The PDK used here is ASAP7 with modified .lib files: the timing, capacitance and power values were changed, while the .lef, .gds and wire RC files are unchanged. All results below are for the modified .lib, and differ from what the original PDK gives.

## src/rtl/cnt_seq_pkg.sv

```systemverilog
// rtl/cnt_seq_pkg.sv - shared constants for the counter sequencer
// Purpose: opcode values, FSM state encoding and the default prescale
//          constant used by counter_sequencer and tick_prescaler.
// Ports:   none (package).
package cnt_seq_pkg;

  localparam int CLK_HZ           = 12_000_000;
  localparam int PRESCALE_DEFAULT = CLK_HZ / 1000;  // 1 kHz count tick

  localparam logic [1:0] OP_LOAD    = 2'b00;
  localparam logic [1:0] OP_START   = 2'b01;
  localparam logic [1:0] OP_STOP    = 2'b10;
  localparam logic [1:0] OP_ONESHOT = 2'b11;

  typedef enum logic [1:0] {
    S_IDLE = 2'd0,
    S_RUN  = 2'd1,
    S_OS   = 2'd2,
    S_DONE = 2'd3
  } state_t;

endpackage

```

## src/rtl/tick_prescaler.sv

```systemverilog
// rtl/tick_prescaler.sv - divides hw_clk down to a single-cycle count tick
// Purpose: counts 0..PRESCALE-1 while en is high and flags the last count.
// Ports:
//   hw_clk  in  system clock
//   rst     in  asynchronous active-low reset
//   en      in  advance the count
//   clr     in  force the count to 0 (wins over en)
//   tick    out high while count == PRESCALE-1 and en is high
module tick_prescaler #(
  parameter int PRESCALE = 12000,
  parameter int PS_W     = 14
) (
  input  logic hw_clk,
  input  logic rst,
  input  logic en,
  input  logic clr,
  output logic tick
);

  localparam logic [PS_W-1:0] LAST = PS_W'(PRESCALE - 1);

  logic [PS_W-1:0] count;

  always_ff @(posedge hw_clk or negedge rst) begin
    if (!rst) begin
      count <= '0;
    end else if (clr) begin
      count <= '0;
    end else if (en) begin
      count <= (count == LAST) ? '0 : count + 1'b1;
    end
  end

  assign tick = en && (count == LAST);

endmodule

```

## src/rtl/counter_sequencer.sv

```systemverilog
// rtl/counter_sequencer.sv - command-driven sequencer for the board counter
// Purpose: accepts LOAD/START/STOP/ONESHOT commands and steps q on each
//          prescaled tick; a one-shot stops at its terminal value and
//          pulses done. Optional macro CNT_SEQ_DOWN_EN adds the cnt_dir
//          input for down-counting.
// Ports:
//   hw_clk     in   system clock (12 MHz)
//   rst        in   asynchronous active-low reset
//   cmd_valid  in   command present
//   cmd_ready  out  command accepted when cmd_valid && cmd_ready
//   cmd_op     in   00 LOAD, 01 START, 10 STOP, 11 ONESHOT
//   cmd_data   in   LOAD value / ONESHOT terminal value
//   cnt_dir    in   0 up, 1 down (CNT_SEQ_DOWN_EN only)
//   q          out  counter value
//   running    out  high in RUN or OS
//   done       out  one-cycle pulse when a one-shot completes
module counter_sequencer
  import cnt_seq_pkg::*;
#(
  parameter int WIDTH    = 8,
  parameter int PRESCALE = PRESCALE_DEFAULT,
  parameter int PS_W     = 14
) (
  input  logic             hw_clk,
  input  logic             rst,
  input  logic             cmd_valid,
  output logic             cmd_ready,
  input  logic [1:0]       cmd_op,
  input  logic [WIDTH-1:0] cmd_data,
`ifdef CNT_SEQ_DOWN_EN
  input  logic             cnt_dir,
`endif
  output logic [WIDTH-1:0] q,
  output logic             running,
  output logic             done
);

  state_t           state, state_next;
  logic [WIDTH-1:0] q_next;
  logic [WIDTH-1:0] term, term_next;
  logic [WIDTH-1:0] q_step;
  logic             active;
  logic             accept;
  logic             tick;

  assign active    = (state == S_RUN) || (state == S_OS);
  assign cmd_ready = (state != S_DONE);
  assign accept    = cmd_valid && cmd_ready;
  assign running   = active;
  assign done      = (state == S_DONE);

`ifdef CNT_SEQ_DOWN_EN
  assign q_step = cnt_dir ? q - 1'b1 : q + 1'b1;
`else
  assign q_step = q + 1'b1;
`endif

  // Any accepted command restarts the tick period, so a command landing on
  // a tick cycle swallows that tick. Idle/done keep the prescaler at 0.
  tick_prescaler #(
    .PRESCALE (PRESCALE),
    .PS_W     (PS_W)
  ) u_prescaler (
    .hw_clk (hw_clk),
    .rst    (rst),
    .en     (active),
    .clr    (accept || !active),
    .tick   (tick)
  );

  always_ff @(posedge hw_clk or negedge rst) begin
    if (!rst) begin
      state <= S_IDLE;
      q     <= '0;
      term  <= '0;
    end else begin
      state <= state_next;
      q     <= q_next;
      term  <= term_next;
    end
  end

  always_comb begin
    state_next = state;
    q_next     = q;
    term_next  = term;
    if (accept) begin
      case (cmd_op)
        OP_LOAD:  q_next = cmd_data;
        OP_START: if (state == S_IDLE) state_next = S_RUN;
        OP_STOP:  state_next = S_IDLE;
        OP_ONESHOT: begin
          state_next = S_OS;
          term_next  = cmd_data;
        end
        default: ;
      endcase
    end else begin
      case (state)
        S_RUN:  if (tick) q_next = q_step;
        S_OS: begin
          if (tick) begin
            // Terminal is checked before stepping, so q stays at term.
            if (q == term) state_next = S_DONE;
            else           q_next     = q_step;
          end
        end
        S_DONE: state_next = S_IDLE;
        default: ;
      endcase
    end
  end

endmodule

```

## config.mk

```make
export PLATFORM = asap7
export DESIGN_NAME = counter_sequencer
export DESIGN_NICKNAME = d
export VERILOG_FILES = /design/src/rtl/cnt_seq_pkg.sv /design/src/rtl/tick_prescaler.sv /design/src/rtl/counter_sequencer.sv
export SDC_FILE = /design/constraint.sdc
export NUM_CORES = 1
export LEC_CHECK = 0
export BUFFER_PORTS_ARGS = -buffer_cell BUFx2_ASAP7_75t_R
export CORE_ASPECT_RATIO = 1.1
export CORE_MARGIN = 1.5
export CORE_UTILIZATION = 50
export CORNER = TC
export DETAILED_ROUTE_END_ITERATION = 7
export PLACE_DENSITY = 0.71
export SLEW_MARGIN = 10
export SYNTH_ARGS = -nofsm -noshare
export SYNTH_HDL_FRONTEND = slang
export SYNTH_SLANG_ARGS = --single-unit
export TC_NLDM_LIB_FILES = /design/modified/asap7sc7p5t_AO_RVT_TT_nldm_211120.lib /design/modified/asap7sc7p5t_INVBUF_RVT_TT_nldm_220122.lib /design/modified/asap7sc7p5t_OA_RVT_TT_nldm_211120.lib /design/modified/asap7sc7p5t_SIMPLE_RVT_TT_nldm_211120.lib /design/modified/asap7sc7p5t_SEQ_RVT_TT_nldm_220123.lib
```

## constraint.sdc

```tcl
# times in ps, capacitances in fF
create_clock -name hw_clk -period 880 [get_ports hw_clk]
set_input_delay 88 -clock hw_clk [delete_from_list [all_inputs] [get_ports hw_clk]]
set_output_delay 88 -clock hw_clk [all_outputs]
set_load 5 [all_outputs]
```

## asap7_excerpts/config.mk

```make
# Excerpt of asap7/config.mk
# The design's config.mk overrides what is set with ?=.
export DONT_USE_CELLS          = *x1p*_ASAP7* *xp*_ASAP7*
export DONT_USE_CELLS          += SDF* ICG*
export IO_PLACER_H             ?= M4
export IO_PLACER_V             ?= M5
export MIN_ROUTING_LAYER       ?= M2
export MIN_CLK_ROUTING_LAYER   ?= M4
export MAX_ROUTING_LAYER       ?= M7
```

## asap7_excerpts/tech.lef

```lef
# Excerpt of asap7/lef/asap7_tech_1x_201209.lef
LAYER M1
  TYPE ROUTING ;
  DIRECTION VERTICAL ;
  PITCH 0.036 ;
  WIDTH 0.018 ;
END M1
LAYER M2
  TYPE ROUTING ;
  DIRECTION HORIZONTAL ;
  WIDTH 0.018 ;
  PITCH 0.045 0.036 ;
END M2
LAYER M3
  TYPE ROUTING ;
  DIRECTION VERTICAL ;
  PITCH 0.036 ;
  WIDTH 0.018 ;
END M3
LAYER M4
  TYPE ROUTING ;
  DIRECTION HORIZONTAL ;
  PITCH 0.048 ;
  WIDTH 0.024 ;
END M4
LAYER M5
  TYPE ROUTING ;
  DIRECTION VERTICAL ;
  PITCH 0.048 ;
  WIDTH 0.024 ;
END M5
LAYER M6
  TYPE ROUTING ;
  DIRECTION HORIZONTAL ;
  PITCH 0.064 ;
  WIDTH 0.032 ;
END M6
LAYER M7
  TYPE ROUTING ;
  DIRECTION VERTICAL ;
  PITCH 0.064 ;
  WIDTH 0.032 ;
  TYPE ROUTING ;
  DIRECTION VERTICAL ;
END M7
# Excerpt of asap7/lef/asap7sc7p5t_28_R_1x_220121a.lef
SITE asap7sc7p5t
  CLASS CORE ;
  SIZE 0.054 BY 0.270 ;
END asap7sc7p5t
```

## asap7_excerpts/setRC.tcl

```tcl
# Excerpt of asap7/setRC.tcl
# Resistance in kohm and capacitance in fF, per um of wire. Final timing uses extracted values instead.
set_layer_rc -layer M2 -resistance 4.62311E-02 -capacitance 1.84542E-01
set_layer_rc -layer M3 -resistance 3.63251E-02 -capacitance 1.53955E-01
set_layer_rc -layer M4 -resistance 2.03083E-02 -capacitance 1.89434E-01
set_layer_rc -layer M5 -resistance 1.93005E-02 -capacitance 1.71593E-01
set_layer_rc -layer M6 -resistance 1.18619E-02 -capacitance 1.76146E-01
set_layer_rc -layer M7 -resistance 1.25311E-02 -capacitance 1.47030E-01
set_wire_rc -signal -resistance 3.23151E-02 -capacitance 1.73323E-01
set_wire_rc -clock -resistance 5.13971E-02 -capacitance 1.44549E-01
```

## asap7_excerpts/modified/cells.lib

```liberty
/* modified .lib: these are not the original PDK's values */
/* An excerpt, not the whole library; the values are the modified ones that the flow read. Cells:
   for some kinds of gate, the type with the most total area after synthesis. It also covers part of
   the worst setup path after layout. Some of that path's arcs have their delay table, with only the
   index points near the path's slews and loads. Where several tables fit an arc's edges, the
   slowest sets its delay; tables that set no delay on this path are left out. The other tables are
   samples, cut to their first index points. All files have the units and conditions of the first.
   Other cells, attributes and tables are omitted. */
/* /design/modified/asap7sc7p5t_AO_RVT_TT_nldm_211120.lib (modified) */
library (asap7sc7p5t_AO_RVT_TT_nldm_211120) {
  delay_model : table_lookup;
  capacitive_load_unit (1,ff);
  leakage_power_unit : "1pW";
  time_unit : "1ps";
  voltage_unit : "1V";
  nom_voltage : 0.7;
  lu_table_template (delay_template_7x7_x1) {
    variable_1 : input_net_transition;
    variable_2 : total_output_net_capacitance;
  }
  cell (AO22x1_ASAP7_75t_R) {
    area : 0.13122;
    pin (Y) {
      direction : output;
      function : "(A1 * A2) + (B1 * B2)";
      timing () {
        related_pin : "B2";
        timing_sense : positive_unate;
        timing_type : combinational;
        when : "(!A1 * A2 * B1)";
        cell_rise (delay_template_7x7_x1) {
          index_1 ("80, 160, 320");
          index_2 ("0.72, 1.44");
          values ( \
            "69.0635, 76.1008", \
            "86.3332, 93.8124", \
            "108.33, 116.834" \
          );
        }
      }
    }
    pin (A1) {
      direction : input;
      capacitance : 0.384485;
      rise_capacitance : 0.384485;
      fall_capacitance : 0.383918;
    }
    pin (A2) {
      direction : input;
      capacitance : 0.420833;
      rise_capacitance : 0.416387;
      fall_capacitance : 0.420833;
    }
    pin (B1) {
      direction : input;
      capacitance : 0.40884;
      rise_capacitance : 0.40884;
      fall_capacitance : 0.403337;
    }
    pin (B2) {
      direction : input;
      capacitance : 0.436145;
      rise_capacitance : 0.436145;
      fall_capacitance : 0.435936;
    }
  }
  cell (AOI22x1_ASAP7_75t_R) {
    area : 0.1458;
    leakage_power () {
      value : 167.525;
    }
    pin (Y) {
      direction : output;
      function : "(!A1 * !B1) + (!A1 * !B2) + (!A2 * !B1) + (!A2 * !B2)";
    }
    pin (A1) {
      direction : input;
      capacitance : 1.10339;
      rise_capacitance : 1.10339;
      fall_capacitance : 1.0853;
    }
    pin (A2) {
      direction : input;
      capacitance : 1.24163;
      rise_capacitance : 1.24157;
      fall_capacitance : 1.24163;
    }
    pin (B1) {
      direction : input;
      capacitance : 1.00678;
      rise_capacitance : 1.00678;
      fall_capacitance : 1.00581;
    }
    pin (B2) {
      direction : input;
      capacitance : 1.15499;
      rise_capacitance : 1.14056;
      fall_capacitance : 1.15499;
    }
  }
}
/* /design/modified/asap7sc7p5t_INVBUF_RVT_TT_nldm_220122.lib (modified) */
library (asap7sc7p5t_INVBUF_RVT_TT_nldm_211120) {
  lu_table_template (delay_template_7x7_x1) {
    variable_1 : input_net_transition;
    variable_2 : total_output_net_capacitance;
  }
  cell (BUFx2_ASAP7_75t_R) {
    area : 0.0729;
    leakage_power () {
      value : 118.691;
    }
    pin (Y) {
      direction : output;
      function : "A";
      timing () {
        related_pin : "A";
        timing_sense : positive_unate;
        timing_type : combinational;
        cell_rise (delay_template_7x7_x1) {
          index_1 ("5, 10, 20");
          index_2 ("1.44, 2.88");
          values ( \
            "17.9961, 21.5194", \
            "19.8851, 23.3345", \
            "23.3181, 26.7908" \
          );
        }
      }
    }
    pin (A) {
      direction : input;
      capacitance : 0.635792;
      rise_capacitance : 0.635792;
      fall_capacitance : 0.635734;
    }
  }
  cell (INVx1_ASAP7_75t_R) {
    area : 0.04374;
    leakage_power () {
      value : 45.5313;
    }
    pin (Y) {
      direction : output;
      function : "!A";
      timing () {
        related_pin : "A";
        timing_sense : negative_unate;
        timing_type : combinational;
        cell_rise (delay_template_7x7_x1) {
          index_1 ("5, 10, 20");
          index_2 ("0.72, 1.44");
          values ( \
            "13.3999, 19.092", \
            "16.8768, 22.5348", \
            "22.4908, 29.6211" \
          );
        }
      }
    }
    pin (A) {
      direction : input;
      capacitance : 0.644725;
      rise_capacitance : 0.644725;
      fall_capacitance : 0.644433;
    }
  }
}
/* /design/modified/asap7sc7p5t_OA_RVT_TT_nldm_211120.lib (modified) */
library (asap7sc7p5t_OA_RVT_TT_nldm_211120) {
  lu_table_template (delay_template_7x7_x1) {
    variable_1 : input_net_transition;
    variable_2 : total_output_net_capacitance;
  }
  cell (OA21x2_ASAP7_75t_R) {
    area : 0.10206;
    pin (Y) {
      direction : output;
      function : "(A1 * B) + (A2 * B)";
      timing () {
        related_pin : "A2";
        timing_sense : positive_unate;
        timing_type : combinational;
        cell_fall (delay_template_7x7_x1) {
          index_1 ("40, 80");
          index_2 ("11.52, 23.04, 46.08");
          values ( \
            "57.8516, 78.4541, 119.085", \
            "67.9812, 88.6172, 129.152" \
          );
        }
      }
    }
    pin (A1) {
      direction : input;
      capacitance : 0.64898;
      rise_capacitance : 0.64016;
      fall_capacitance : 0.64898;
    }
    pin (A2) {
      direction : input;
      capacitance : 0.684322;
      rise_capacitance : 0.683191;
      fall_capacitance : 0.684322;
    }
    pin (B) {
      direction : input;
      capacitance : 0.670005;
      rise_capacitance : 0.670005;
      fall_capacitance : 0.66118;
    }
  }
  cell (OAI21x1_ASAP7_75t_R) {
    area : 0.11664;
    leakage_power () {
      value : 176.507;
    }
    pin (Y) {
      direction : output;
      function : "(!A1 * !A2) + (!B)";
    }
    pin (A1) {
      direction : input;
      capacitance : 1.30151;
      rise_capacitance : 1.30151;
      fall_capacitance : 1.28355;
    }
    pin (A2) {
      direction : input;
      capacitance : 1.11442;
      rise_capacitance : 1.11442;
      fall_capacitance : 1.11433;
    }
    pin (B) {
      direction : input;
      capacitance : 1.46331;
      rise_capacitance : 1.4608;
      fall_capacitance : 1.46331;
    }
  }
}
/* /design/modified/asap7sc7p5t_SIMPLE_RVT_TT_nldm_211120.lib (modified) */
library (asap7sc7p5t_SIMPLE_RVT_TT_nldm_211120) {
  lu_table_template (delay_template_7x7_x1) {
    variable_1 : input_net_transition;
    variable_2 : total_output_net_capacitance;
  }
  power_lut_template (power_template_7x7_x1) {
    variable_1 : input_transition_time;
    variable_2 : total_output_net_capacitance;
  }
  cell (AND3x1_ASAP7_75t_R) {
    area : 0.08748;
    leakage_power () {
      value : 127.965;
    }
    pin (Y) {
      direction : output;
      function : "(A * B * C)";
      timing () {
        related_pin : "A";
        timing_sense : positive_unate;
        timing_type : combinational;
        cell_rise (delay_template_7x7_x1) {
          index_1 ("5, 10");
          index_2 ("0.72, 1.44");
          values ( \
            "23.4364, 27.4836", \
            "24.8229, 28.9207" \
          );
        }
      }
      internal_power () {
        related_pin : "C";
        rise_power (power_template_7x7_x1) {
          index_1 ("5, 10, 20");
          index_2 ("0.72, 1.44, 2.88");
          values ( \
            "0.137494, 0.143492, 0.149938", \
            "0.132973, 0.138696, 0.145181", \
            "0.126307, 0.1315, 0.134721" \
          );
        }
      }
    }
    pin (A) {
      direction : input;
      capacitance : 0.666423;
      rise_capacitance : 0.665685;
      fall_capacitance : 0.666423;
    }
    pin (B) {
      direction : input;
      capacitance : 0.624907;
      rise_capacitance : 0.624907;
      fall_capacitance : 0.611444;
    }
    pin (C) {
      direction : input;
      capacitance : 0.624088;
      rise_capacitance : 0.624088;
      fall_capacitance : 0.609383;
    }
  }
  cell (NAND2x1_ASAP7_75t_R) {
    area : 0.08748;
    leakage_power () {
      value : 56.566;
    }
    pin (Y) {
      direction : output;
      function : "(!A) + (!B)";
      timing () {
        related_pin : "A";
        timing_sense : negative_unate;
        timing_type : combinational;
        cell_rise (delay_template_7x7_x1) {
          index_1 ("5, 10");
          index_2 ("0.72, 1.44");
          values ( \
            "11.6224, 14.9423", \
            "13.5436, 16.9725" \
          );
        }
      }
    }
    pin (A) {
      direction : input;
      capacitance : 1.17832;
      rise_capacitance : 1.17832;
      fall_capacitance : 1.13523;
    }
    pin (B) {
      direction : input;
      capacitance : 1.17849;
      rise_capacitance : 1.17672;
      fall_capacitance : 1.17849;
    }
  }
  cell (NOR2x1_ASAP7_75t_R) {
    area : 0.08748;
    leakage_power () {
      value : 88.6278;
    }
    pin (Y) {
      direction : output;
      function : "(!A * !B)";
    }
    pin (A) {
      direction : input;
      capacitance : 1.33181;
      rise_capacitance : 1.28178;
      fall_capacitance : 1.33181;
    }
    pin (B) {
      direction : input;
      capacitance : 1.35285;
      rise_capacitance : 1.35285;
      fall_capacitance : 1.34956;
    }
  }
  cell (NOR3x2_ASAP7_75t_R) {
    area : 0.2916;
    pin (Y) {
      direction : output;
      function : "(!A * !B * !C)";
      timing () {
        related_pin : "A";
        timing_sense : negative_unate;
        timing_type : combinational;
        cell_rise (delay_template_7x7_x1) {
          index_1 ("20, 40, 80");
          index_2 ("5.76, 11.52, 23.04");
          values ( \
            "28.4715, 43.1023, 71.8113", \
            "35.592, 50.5627, 79.3969", \
            "45.2799, 64.6485, 95.0855" \
          );
        }
      }
    }
    pin (A) {
      direction : input;
      capacitance : 3.54159;
      rise_capacitance : 3.54159;
      fall_capacitance : 3.53116;
    }
    pin (B) {
      direction : input;
      capacitance : 3.46351;
      rise_capacitance : 3.32795;
      fall_capacitance : 3.46351;
    }
    pin (C) {
      direction : input;
      capacitance : 3.19503;
      rise_capacitance : 3.04462;
      fall_capacitance : 3.19503;
    }
  }
  cell (OR4x1_ASAP7_75t_R) {
    area : 0.10206;
    leakage_power () {
      value : 106.592;
    }
    pin (Y) {
      direction : output;
      function : "(A) + (B) + (C) + (D)";
    }
    pin (A) {
      direction : input;
      capacitance : 0.625984;
      rise_capacitance : 0.625984;
      fall_capacitance : 0.622123;
    }
    pin (B) {
      direction : input;
      capacitance : 0.579448;
      rise_capacitance : 0.568128;
      fall_capacitance : 0.579448;
    }
    pin (C) {
      direction : input;
      capacitance : 0.575166;
      rise_capacitance : 0.56388;
      fall_capacitance : 0.575166;
    }
    pin (D) {
      direction : input;
      capacitance : 0.595594;
      rise_capacitance : 0.582532;
      fall_capacitance : 0.595594;
    }
  }
  cell (OR5x1_ASAP7_75t_R) {
    area : 0.11664;
    pin (Y) {
      direction : output;
      function : "(A) + (B) + (C) + (D) + (E)";
      timing () {
        related_pin : "C";
        timing_sense : positive_unate;
        timing_type : combinational;
        cell_fall (delay_template_7x7_x1) {
          index_1 ("80, 160, 320");
          index_2 ("1.44, 2.88");
          values ( \
            "100.821, 113.153", \
            "116.78, 129.449", \
            "141.436, 154.936" \
          );
        }
      }
    }
    pin (A) {
      direction : input;
      capacitance : 0.542494;
      rise_capacitance : 0.542494;
      fall_capacitance : 0.541062;
    }
    pin (B) {
      direction : input;
      capacitance : 0.49315;
      rise_capacitance : 0.481064;
      fall_capacitance : 0.49315;
    }
    pin (C) {
      direction : input;
      capacitance : 0.491406;
      rise_capacitance : 0.478973;
      fall_capacitance : 0.491406;
    }
    pin (D) {
      direction : input;
      capacitance : 0.492068;
      rise_capacitance : 0.479893;
      fall_capacitance : 0.492068;
    }
    pin (E) {
      direction : input;
      capacitance : 0.531241;
      rise_capacitance : 0.518184;
      fall_capacitance : 0.531241;
    }
  }
  cell (TIEHIx1_ASAP7_75t_R) {
    area : 0.04374;
    leakage_power () {
      value : 1.02589;
    }
    pin (H) {
      direction : output;
      function : "1";
    }
  }
  cell (XOR2x2_ASAP7_75t_R) {
    area : 0.16038;
    leakage_power () {
      value : 311.084;
    }
    pin (Y) {
      direction : output;
      function : "(A * !B) + (!A * B)";
      timing () {
        related_pin : "A";
        timing_sense : positive_unate;
        timing_type : combinational;
        when : "!B";
        cell_rise (delay_template_7x7_x1) {
          index_1 ("5, 10");
          index_2 ("1.44, 2.88");
          values ( \
            "33.1482, 38.7699", \
            "34.884, 40.502" \
          );
        }
      }
      internal_power () {
        related_pin : "B";
        when : "!A";
        rise_power (power_template_7x7_x1) {
          index_1 ("5, 10");
          index_2 ("1.44, 2.88");
          values ( \
            "0.342642, 0.353358", \
            "0.337793, 0.3491" \
          );
        }
      }
    }
    pin (A) {
      direction : input;
      capacitance : 1.13263;
      rise_capacitance : 1.03215;
      fall_capacitance : 1.13263;
    }
    pin (B) {
      direction : input;
      capacitance : 1.1956;
      rise_capacitance : 1.1956;
      fall_capacitance : 1.18613;
    }
  }
}
/* /design/modified/asap7sc7p5t_SEQ_RVT_TT_nldm_220123.lib (modified) */
library (asap7sc7p5t_SEQ_RVT_TT_nldm_220123) {
  lu_table_template (delay_template_7x7) {
    variable_1 : input_net_transition;
    variable_2 : total_output_net_capacitance;
  }
  power_lut_template (passive_power_template_7x1) {
    variable_1 : input_transition_time;
  }
  cell (DFFASRHQNx1_ASAP7_75t_R) {
    area : 0.37908;
    leakage_power () {
      value : 302.983;
    }
    pin (QN) {
      direction : output;
      function : "IQN";
      timing () {
        related_pin : "CLK";
        timing_sense : non_unate;
        timing_type : rising_edge;
        cell_fall (delay_template_7x7) {
          index_1 ("10, 20, 40");
          index_2 ("1.44, 2.88, 5.76");
          values ( \
            "78.4138, 90.3185, 107.911", \
            "82.8141, 94.7211, 112.316", \
            "90.2353, 102.146, 119.746" \
          );
        }
      }
    }
    pin (CLK) {
      direction : input;
      capacitance : 0.453641;
      rise_capacitance : 0.453641;
      fall_capacitance : 0.451874;
      internal_power () {
        when : "(!D * !RESETN * !SETN * !QN)";
        rise_power (passive_power_template_7x1) {
          index_1 ("5, 10");
          values ( \
            "0.38717, 0.382957" \
          );
        }
      }
    }
    pin (D) {
      direction : input;
      capacitance : 0.550445;
      rise_capacitance : 0.550445;
      fall_capacitance : 0.54758;
    }
    pin (RESETN) {
      direction : input;
      capacitance : 0.724994;
      rise_capacitance : 0.724994;
      fall_capacitance : 0.722578;
    }
    pin (SETN) {
      direction : input;
      capacitance : 1.05786;
      rise_capacitance : 1.0557;
      fall_capacitance : 1.05786;
    }
    ff (IQN,IQNN) {
      clear : "!SETN";
      clocked_on : "CLK";
      next_state : "!D";
      preset : "!RESETN";
    }
  }
}
```

# results with the modified .lib
# Word-level counts from Yosys, hierarchy flattened
# Cells that the tools add are included.
[classes]
addsub = 2
reduce_logical = 13
n_mux = 15
n_eq_ne = 16
[ops]
columns = ["cell", "count"]
rows = [
  ["$mux 14", 3],
  ["$mux 8", 5],
  ["$pmux 8 s2", 1],
  ["$add 14x1->14 const B", 1],
  ["$eq 14x14->1 const B", 1],
  ["$ne 3x3->1 const B", 4],
  ["$reduce_and 5->1", 2],
  ["$add 8x1->8 const B", 1],
  ["$eq 2x2->1 const B", 4],
  ["$eq 8x8->1", 1],
  ["$mux 2", 4],
  ["$pmux 2 s3", 1],
  ["$reduce_bool 3->1", 2],
  ["$eq 2x1->1 const B", 2],
  ["$logic_not 2->1", 2],
  ["$ne 4x1->1 const B", 1],
  ["$pmux 2 s2", 1],
  ["$ne 3x2->1 const B", 1],
  ["$logic_and 1x1->1", 2],
  ["$logic_or 1x1->1", 2],
  ["$ne 2x1->1 const B", 1],
  ["$ne 2x2->1 const B", 1],
  ["$reduce_and 2->1", 1],
  ["$reduce_bool 2->1", 1],
  ["$logic_not 1->1", 1],
]
[totals]
elab_cells = 50
out_inout_bits = 11
input_bits = 13
register_bits = 32

# Longest topological paths before layout
[depth]
depth_word = 6
mapped_depth = 8
depth_no_buf = 5

# Modules after synthesis
# A second synthesis with hierarchy kept.
[unflattened]
cells_unflattened = 200
area_unflattened_um2 = 29.204
[by_module_without_submodules]
columns = ["mod", "cells_per_inst", "area_per_inst_um2", "instances", "seq_area_each_um2"]
rows = [
  ["counter_sequencer", 129, 18.006, 1, 6.823],
  ["tick_prescaler", 71, 11.197, 1, 5.307],
]

# Worst setup path before layout
# Ideal clock, no wire load.
[synth_timing]
path_type = "reg2reg"
from = "reg u_prescaler.count[0]"
to = "reg q[5]"
stages_incl_launch_ff = 8
slack_ps = 379.7
period_less_slack_ps = 500.3
required_time_ps = 846.1
setup_ps = 33.9
n_path_buf = 2
arrival_time_ps = 466.4
path_cell_list = "DFFASRHQNx1 OR5x1 BUFx3 OR5x1 OA21x2 BUFx6f OR4x1 AOI22x1"
[synth_between]
elab_chain_cells = 4
word_cells_on_any_way = 5
cone_classes = "eq/ne (3); reduce/logical (2)"
[synth_lines]
columns = ["item", "line_no", "text"]
rows = [
  ["from (decl)", "tick_prescaler.sv:22", "logic [PS_W-1:0] count;"],
  ["from (signal assigned)", "tick_prescaler.sv:30", "count <= (count == LAST) ? '0 : count + 1'b1;"],
  ["$eq 14x14->1 (*)", "tick_prescaler.sv:34", "assign tick = en && (count == LAST);"],
  ["$logic_and 1x1->1 (*)", "tick_prescaler.sv:34", ""],
  ["$ne 3x3->1 (no line)", "-", ""],
  ["$reduce_and 5->1 (no line) (*)", "-", ""],
  ["to (signal assigned)", "counter_sequencer.sv:78", "q <= q_next;"],
  ["to (decl)", "counter_sequencer.sv:33", "output logic [WIDTH-1:0] q,"],
]
# Mark *: on every way between the ends. The rest lies on a longest branch, timed or not.
# A chain may end at the register's enable or synchronous reset.

# Worst setup path after layout
[layout_timing]
from = "reg u_prescaler.count[0]"
to = "reg q[1]"
# Same word-level chain as after synthesis.

# The excerpt's cells in the synthesized netlist
[synth_cell_usage]
columns = ["cell_type", "count", "area_um2"]
rows = [
  ["DFFASRHQNx1", 32, 12.131],
  ["XOR2x2", 11, 1.764],
  ["AND3x1", 15, 1.312],
  ["NAND2x1", 14, 1.225],
  ["AOI22x1", 7, 1.021],
  ["OR4x1", 10, 1.021],
  ["OAI21x1", 7, 0.816],
  ["NOR2x1", 9, 0.787],
  ["OA21x2", 7, 0.714],
  ["INVx1", 15, 0.656],
  ["BUFx2", 5, 0.364],
  ["OR5x1", 3, 0.350],
  ["NOR3x2", 1, 0.292],
  ["AO22x1", 2, 0.262],
  ["TIEHIx1", 1, 0.044],
  ["other types (15)", 55, 5.424],
  ["all cells", 194, 28.183],
]

# Slew, load and delay along the final worst setup path
# Loads are pin plus wire capacitance. Wire resistance can move a delay away from a plain table lookup.
[layout_path_start]
path_type = "reg2reg"
launch_clock_arrival_ps = 53.6
[layout_path_arcs]
columns = ["cell_type", "pins", "edges", "input_wire_delay_ps", "input_transition_ps", "fanout", "load_fF", "arc_delay_ps", "out_arrival_ps"]
rows = [
  ["DFFASRHQNx1", "CLK->QN", "rise->fall", 0.0, 29.4, 5, 4.39, 107.2, 160.9],
  ["OR5x1", "E->Y", "fall->fall", 0.4, 65.6, 7, 5.79, 129.5, 290.8],
  ["OR5x1", "C->Y", "fall->fall", 0.7, 86.7, 2, 1.63, 103.7, 395.2],
  ["OA21x2", "A2->Y", "fall->fall", 0.2, 40.1, 16, 15.10, 62.8, 458.2],
  ["NOR3x2", "A->Y", "fall->rise", 2.3, 66.3, 8, 9.21, 51.7, 512.3],
  ["AO22x1", "B2->Y", "rise->rise", 1.5, 90.7, 1, 0.62, 70.4, 584.2],
]
[layout_path_end]
arrival_time_ps = 584.3
required_time_ps = 911.4
slack_ps = 327.1

# results with the modified .lib
==> flow_metrics.py <==
metrics = {
    "clock_network": {
        "numCtsBuffers": 5,
        "clk_pin_slew_ps": 32,
        "clk_latency_ps": 56,
        "cts_root_buf": "BUFx2",
        "cts_buffer_depth": 2,
        "cts_setup_buffers": 0,
        "htree_levels": 2,
        "post_cts_resized": 0,
        "holdBufCountCts": 0,
        "clkSinkCount": 32,
        "cts_tree": "done",
    },
    "synthesis": {
        "seq_area_frac_synth_pct": 43.0,
        "ys_ff_latch": 32,
        "synth_cells": 194,
        "netlist_area_sq_um": 28.2,
        "synth_cell_types": 30,
        "syn_avg_cell_area_sq_um": 0.145,
        "yosysWarnings": 1,
    },
    "pwr": {
        "ir_drop_v": 0.00145,
        "p_leak_uw": 0.0215,
        "power_density_mw_per_mm2": 7950,
    },
    "flow_run": {
        "drv_cap": 0,
    },
    "setup_path": {
        "r2r_end": "q[1]",
        "worstPathArrival_ps": 584,
        "cp_max_fo": 16,
        "rrSetupSlack_ps": 327,
        "critPathRequiredTime_ps": 911,
        "startpoint_type": "flip-flop",
        "endpoint_kind": "flip-flop",
        "reg2reg_depth": 5,
        "reg2reg_from": "u_prescaler.count[0]",
        "critPathKind": "reg2reg",
    },
    "placed_design": {
        "hpwl_um": 364,
        "gp_congestion": 0.553,
        "port-buffer-count": 23,
    },
    "routing": {
        "dr.pass1.iters": 3,
        "antenna_left": 0,
        "drc": 0,
        "wirelength_um": 504,
        "viasPerCell": 6.45,
        "wl_per_cell_um": 1.67,
        "vias": 1947,
        "drtIter0Drc": 58,
    },
    "timing": {
        "fin_crit_ps": 553,
        "slew_violations": 0,
        "rsz0062_at_grt": "no",
        "tightest_slew_ps": 173,
        "maxClockFrequency_mhz": 1810,
        "clock_skew_ps": 5.79,
        "fin_crit_sh_pct": 62.8,
        "hold_viol_final": 0,
        "tns_ps": 0,
        "slew_headroom_pct": 45.8,
        "setup_violations": 0,
    },
    "floorplanning": {
        "io_pins": 24,
        "placementRows": 28,
        "die_h_um": 10.9,
        "start_util_pct": 52.3,
        "core-area_sq_um": 53.9,
        "die-area_sq_um": 110,
        "die_w_um": 10.2,
    },
    "worst_hold_path": {
        "hold_class": "in2async",
    },
    "final_layout": {
        "finish.utilization_pct": 60.5,
        "drive_gt1_share_pct": 30.5,
        "area_delta_synth_final_pct": 15.7,
        "antennaDiodeCount": 0,
        "final_nets": 258,
        "final_cell_mix": "DFFASRHQNx1 (32), TIEHIx1 (32), BUFx2 (30)",
        "fillers": 303,
    },
    "grt": {
        "grt_usage_pct": 5.70,
        "grt_pass1_wl_um": 823,
        "grt_max_degree": 33,
        "grt_pass1_vias": 1879,
        "overflow": 0,
    },
    "outcome": {
        "status": "complete, no violations",
    },
}
-- flip-flops by register name, summed over array words and instances, names as in the netlist --
signal and flops:
state 2, term 8, u_prescaler.count 14, q 8
-- worst max-delay path: stages (launching register included) --
cell and delay, ps:
DFFASRHQNx1 107, OR5x1 130, OR5x1 104, OA21x2 63, NOR3x2 52, AO22x1 70
-- metal layers --
metal | vias up | GRT usage, % | wire (um)
M1 | 741 | - | -
M2 | 1109 | 11.7 | 180
M3 | 78 | 11.4 | 265
M4 | 19 | 2.32 | 35
M5 | 0 | 2.32 | 22
M6 | 0 | 0 | 0
M7 | - | 0 | 0
-- cell type report --
class / count / area [sq um] / share of cell area (%)
Inverter: 16 / 0.714 / 2.19
Timing Repair Buffer: 23 / 1.68 / 5.14
Tap cell: 56 / 1.63 / 5.01
Clock buffer: 8 / 0.685 / 2.10
Tie cell: 32 / 1.40 / 4.29
Sequential cell: 32 / 12.1 / 37.2
Multi-Input combinational cell: 135 / 14.4 / 44.1
-- Yosys cell counts --
| cell | instances | area [sq um] |
|---|---|---|
| AND2x4 | 1 | 0.146 |
| OR4x2 | 2 | 0.233 |
| NAND3x1 | 1 | 0.160 |
| AO221x1 | 1 | 0.146 |
| AND3x1 | 15 | 1.31 |
| AOI21x1 | 2 | 0.233 |
| INVx1 | 15 | 0.656 |
| BUFx3 | 3 | 0.262 |
| NOR2x1 | 9 | 0.787 |
| OR5x1 | 3 | 0.350 |
| OR4x1 | 10 | 1.02 |
| OA21x2 | 7 | 0.714 |
| BUFx6f | 2 | 0.292 |
| OAI21x1 | 7 | 0.816 |
| BUFx2 | 5 | 0.365 |
| NAND2x1 | 14 | 1.22 |
| AO32x1 | 1 | 0.117 |
| INVx2 | 1 | 0.0583 |
| AO22x1 | 2 | 0.262 |
| AOI22x1 | 7 | 1.02 |
| OR2x2 | 9 | 0.787 |
| AND2x2 | 8 | 0.700 |
| OR3x1 | 10 | 0.875 |
| OA211x2 | 4 | 0.467 |
| DFFASRHQNx1 | 32 | 12.1 |
| TIEHIx1 | 1 | 0.0437 |
| XOR2x2 | 11 | 1.76 |
| NOR3x1 | 1 | 0.160 |
| AO21x1 | 9 | 0.787 |
| NOR3x2 | 1 | 0.292 |
-- stage by stage --
step	cells	hold slack [ps]	area [sq um]	worst slack, ps	total power (uW)
floorplan	225	60.3	29.5	380	214
global placement	294	91.3	31.9	336	229
detailed placement	294	91.4	31.9	328	229
CTS	302	41.6	32.6	327	260
global route	302	41.6	32.6	311	267
finish	302	39.4	32.6	327	259
-- how the worst max path moves through the flow --
stage	cells after the start	startpoint	end	slack, ps
2_1_floorplan	7	u_prescaler.count[0]	q[5]	380
3_3_place_gp	5	u_prescaler.count[0]	q[1]	336
3_5_place_dp	5	u_prescaler.count[0]	q[6]	328
4_1_cts	5	u_prescaler.count[0]	q[1]	327
5_1_grt	5	u_prescaler.count[0]	q[6]	311
6_report	5	u_prescaler.count[0]	q[1]	327
-- logic make-up (layout without fill, tap and decap cells) --
group,count (synthesis),after routing,synth area share (%)
simple gates,84,84,28.6
compound gates,40,40,16.2
flops,32,32,43.0
buf+inv,26,47,5.79
xor+xnor,11,11,6.26
other cells,1,32,0.155
-- where the power goes --
| group | leakage [uW] | internal, uW | total [uW] | switching [uW] |
|---|---|---|---|---|
| Combinational | 0.0154 | 75.5 | 132 | 56.8 |
| Clock | 0.000623 | 17.1 | 31.6 | 14.5 |
| Sequential | 0.00547 | 75.0 | 95.3 | 20.4 |
No activity file was read; power rests on OpenSTA's default activity.
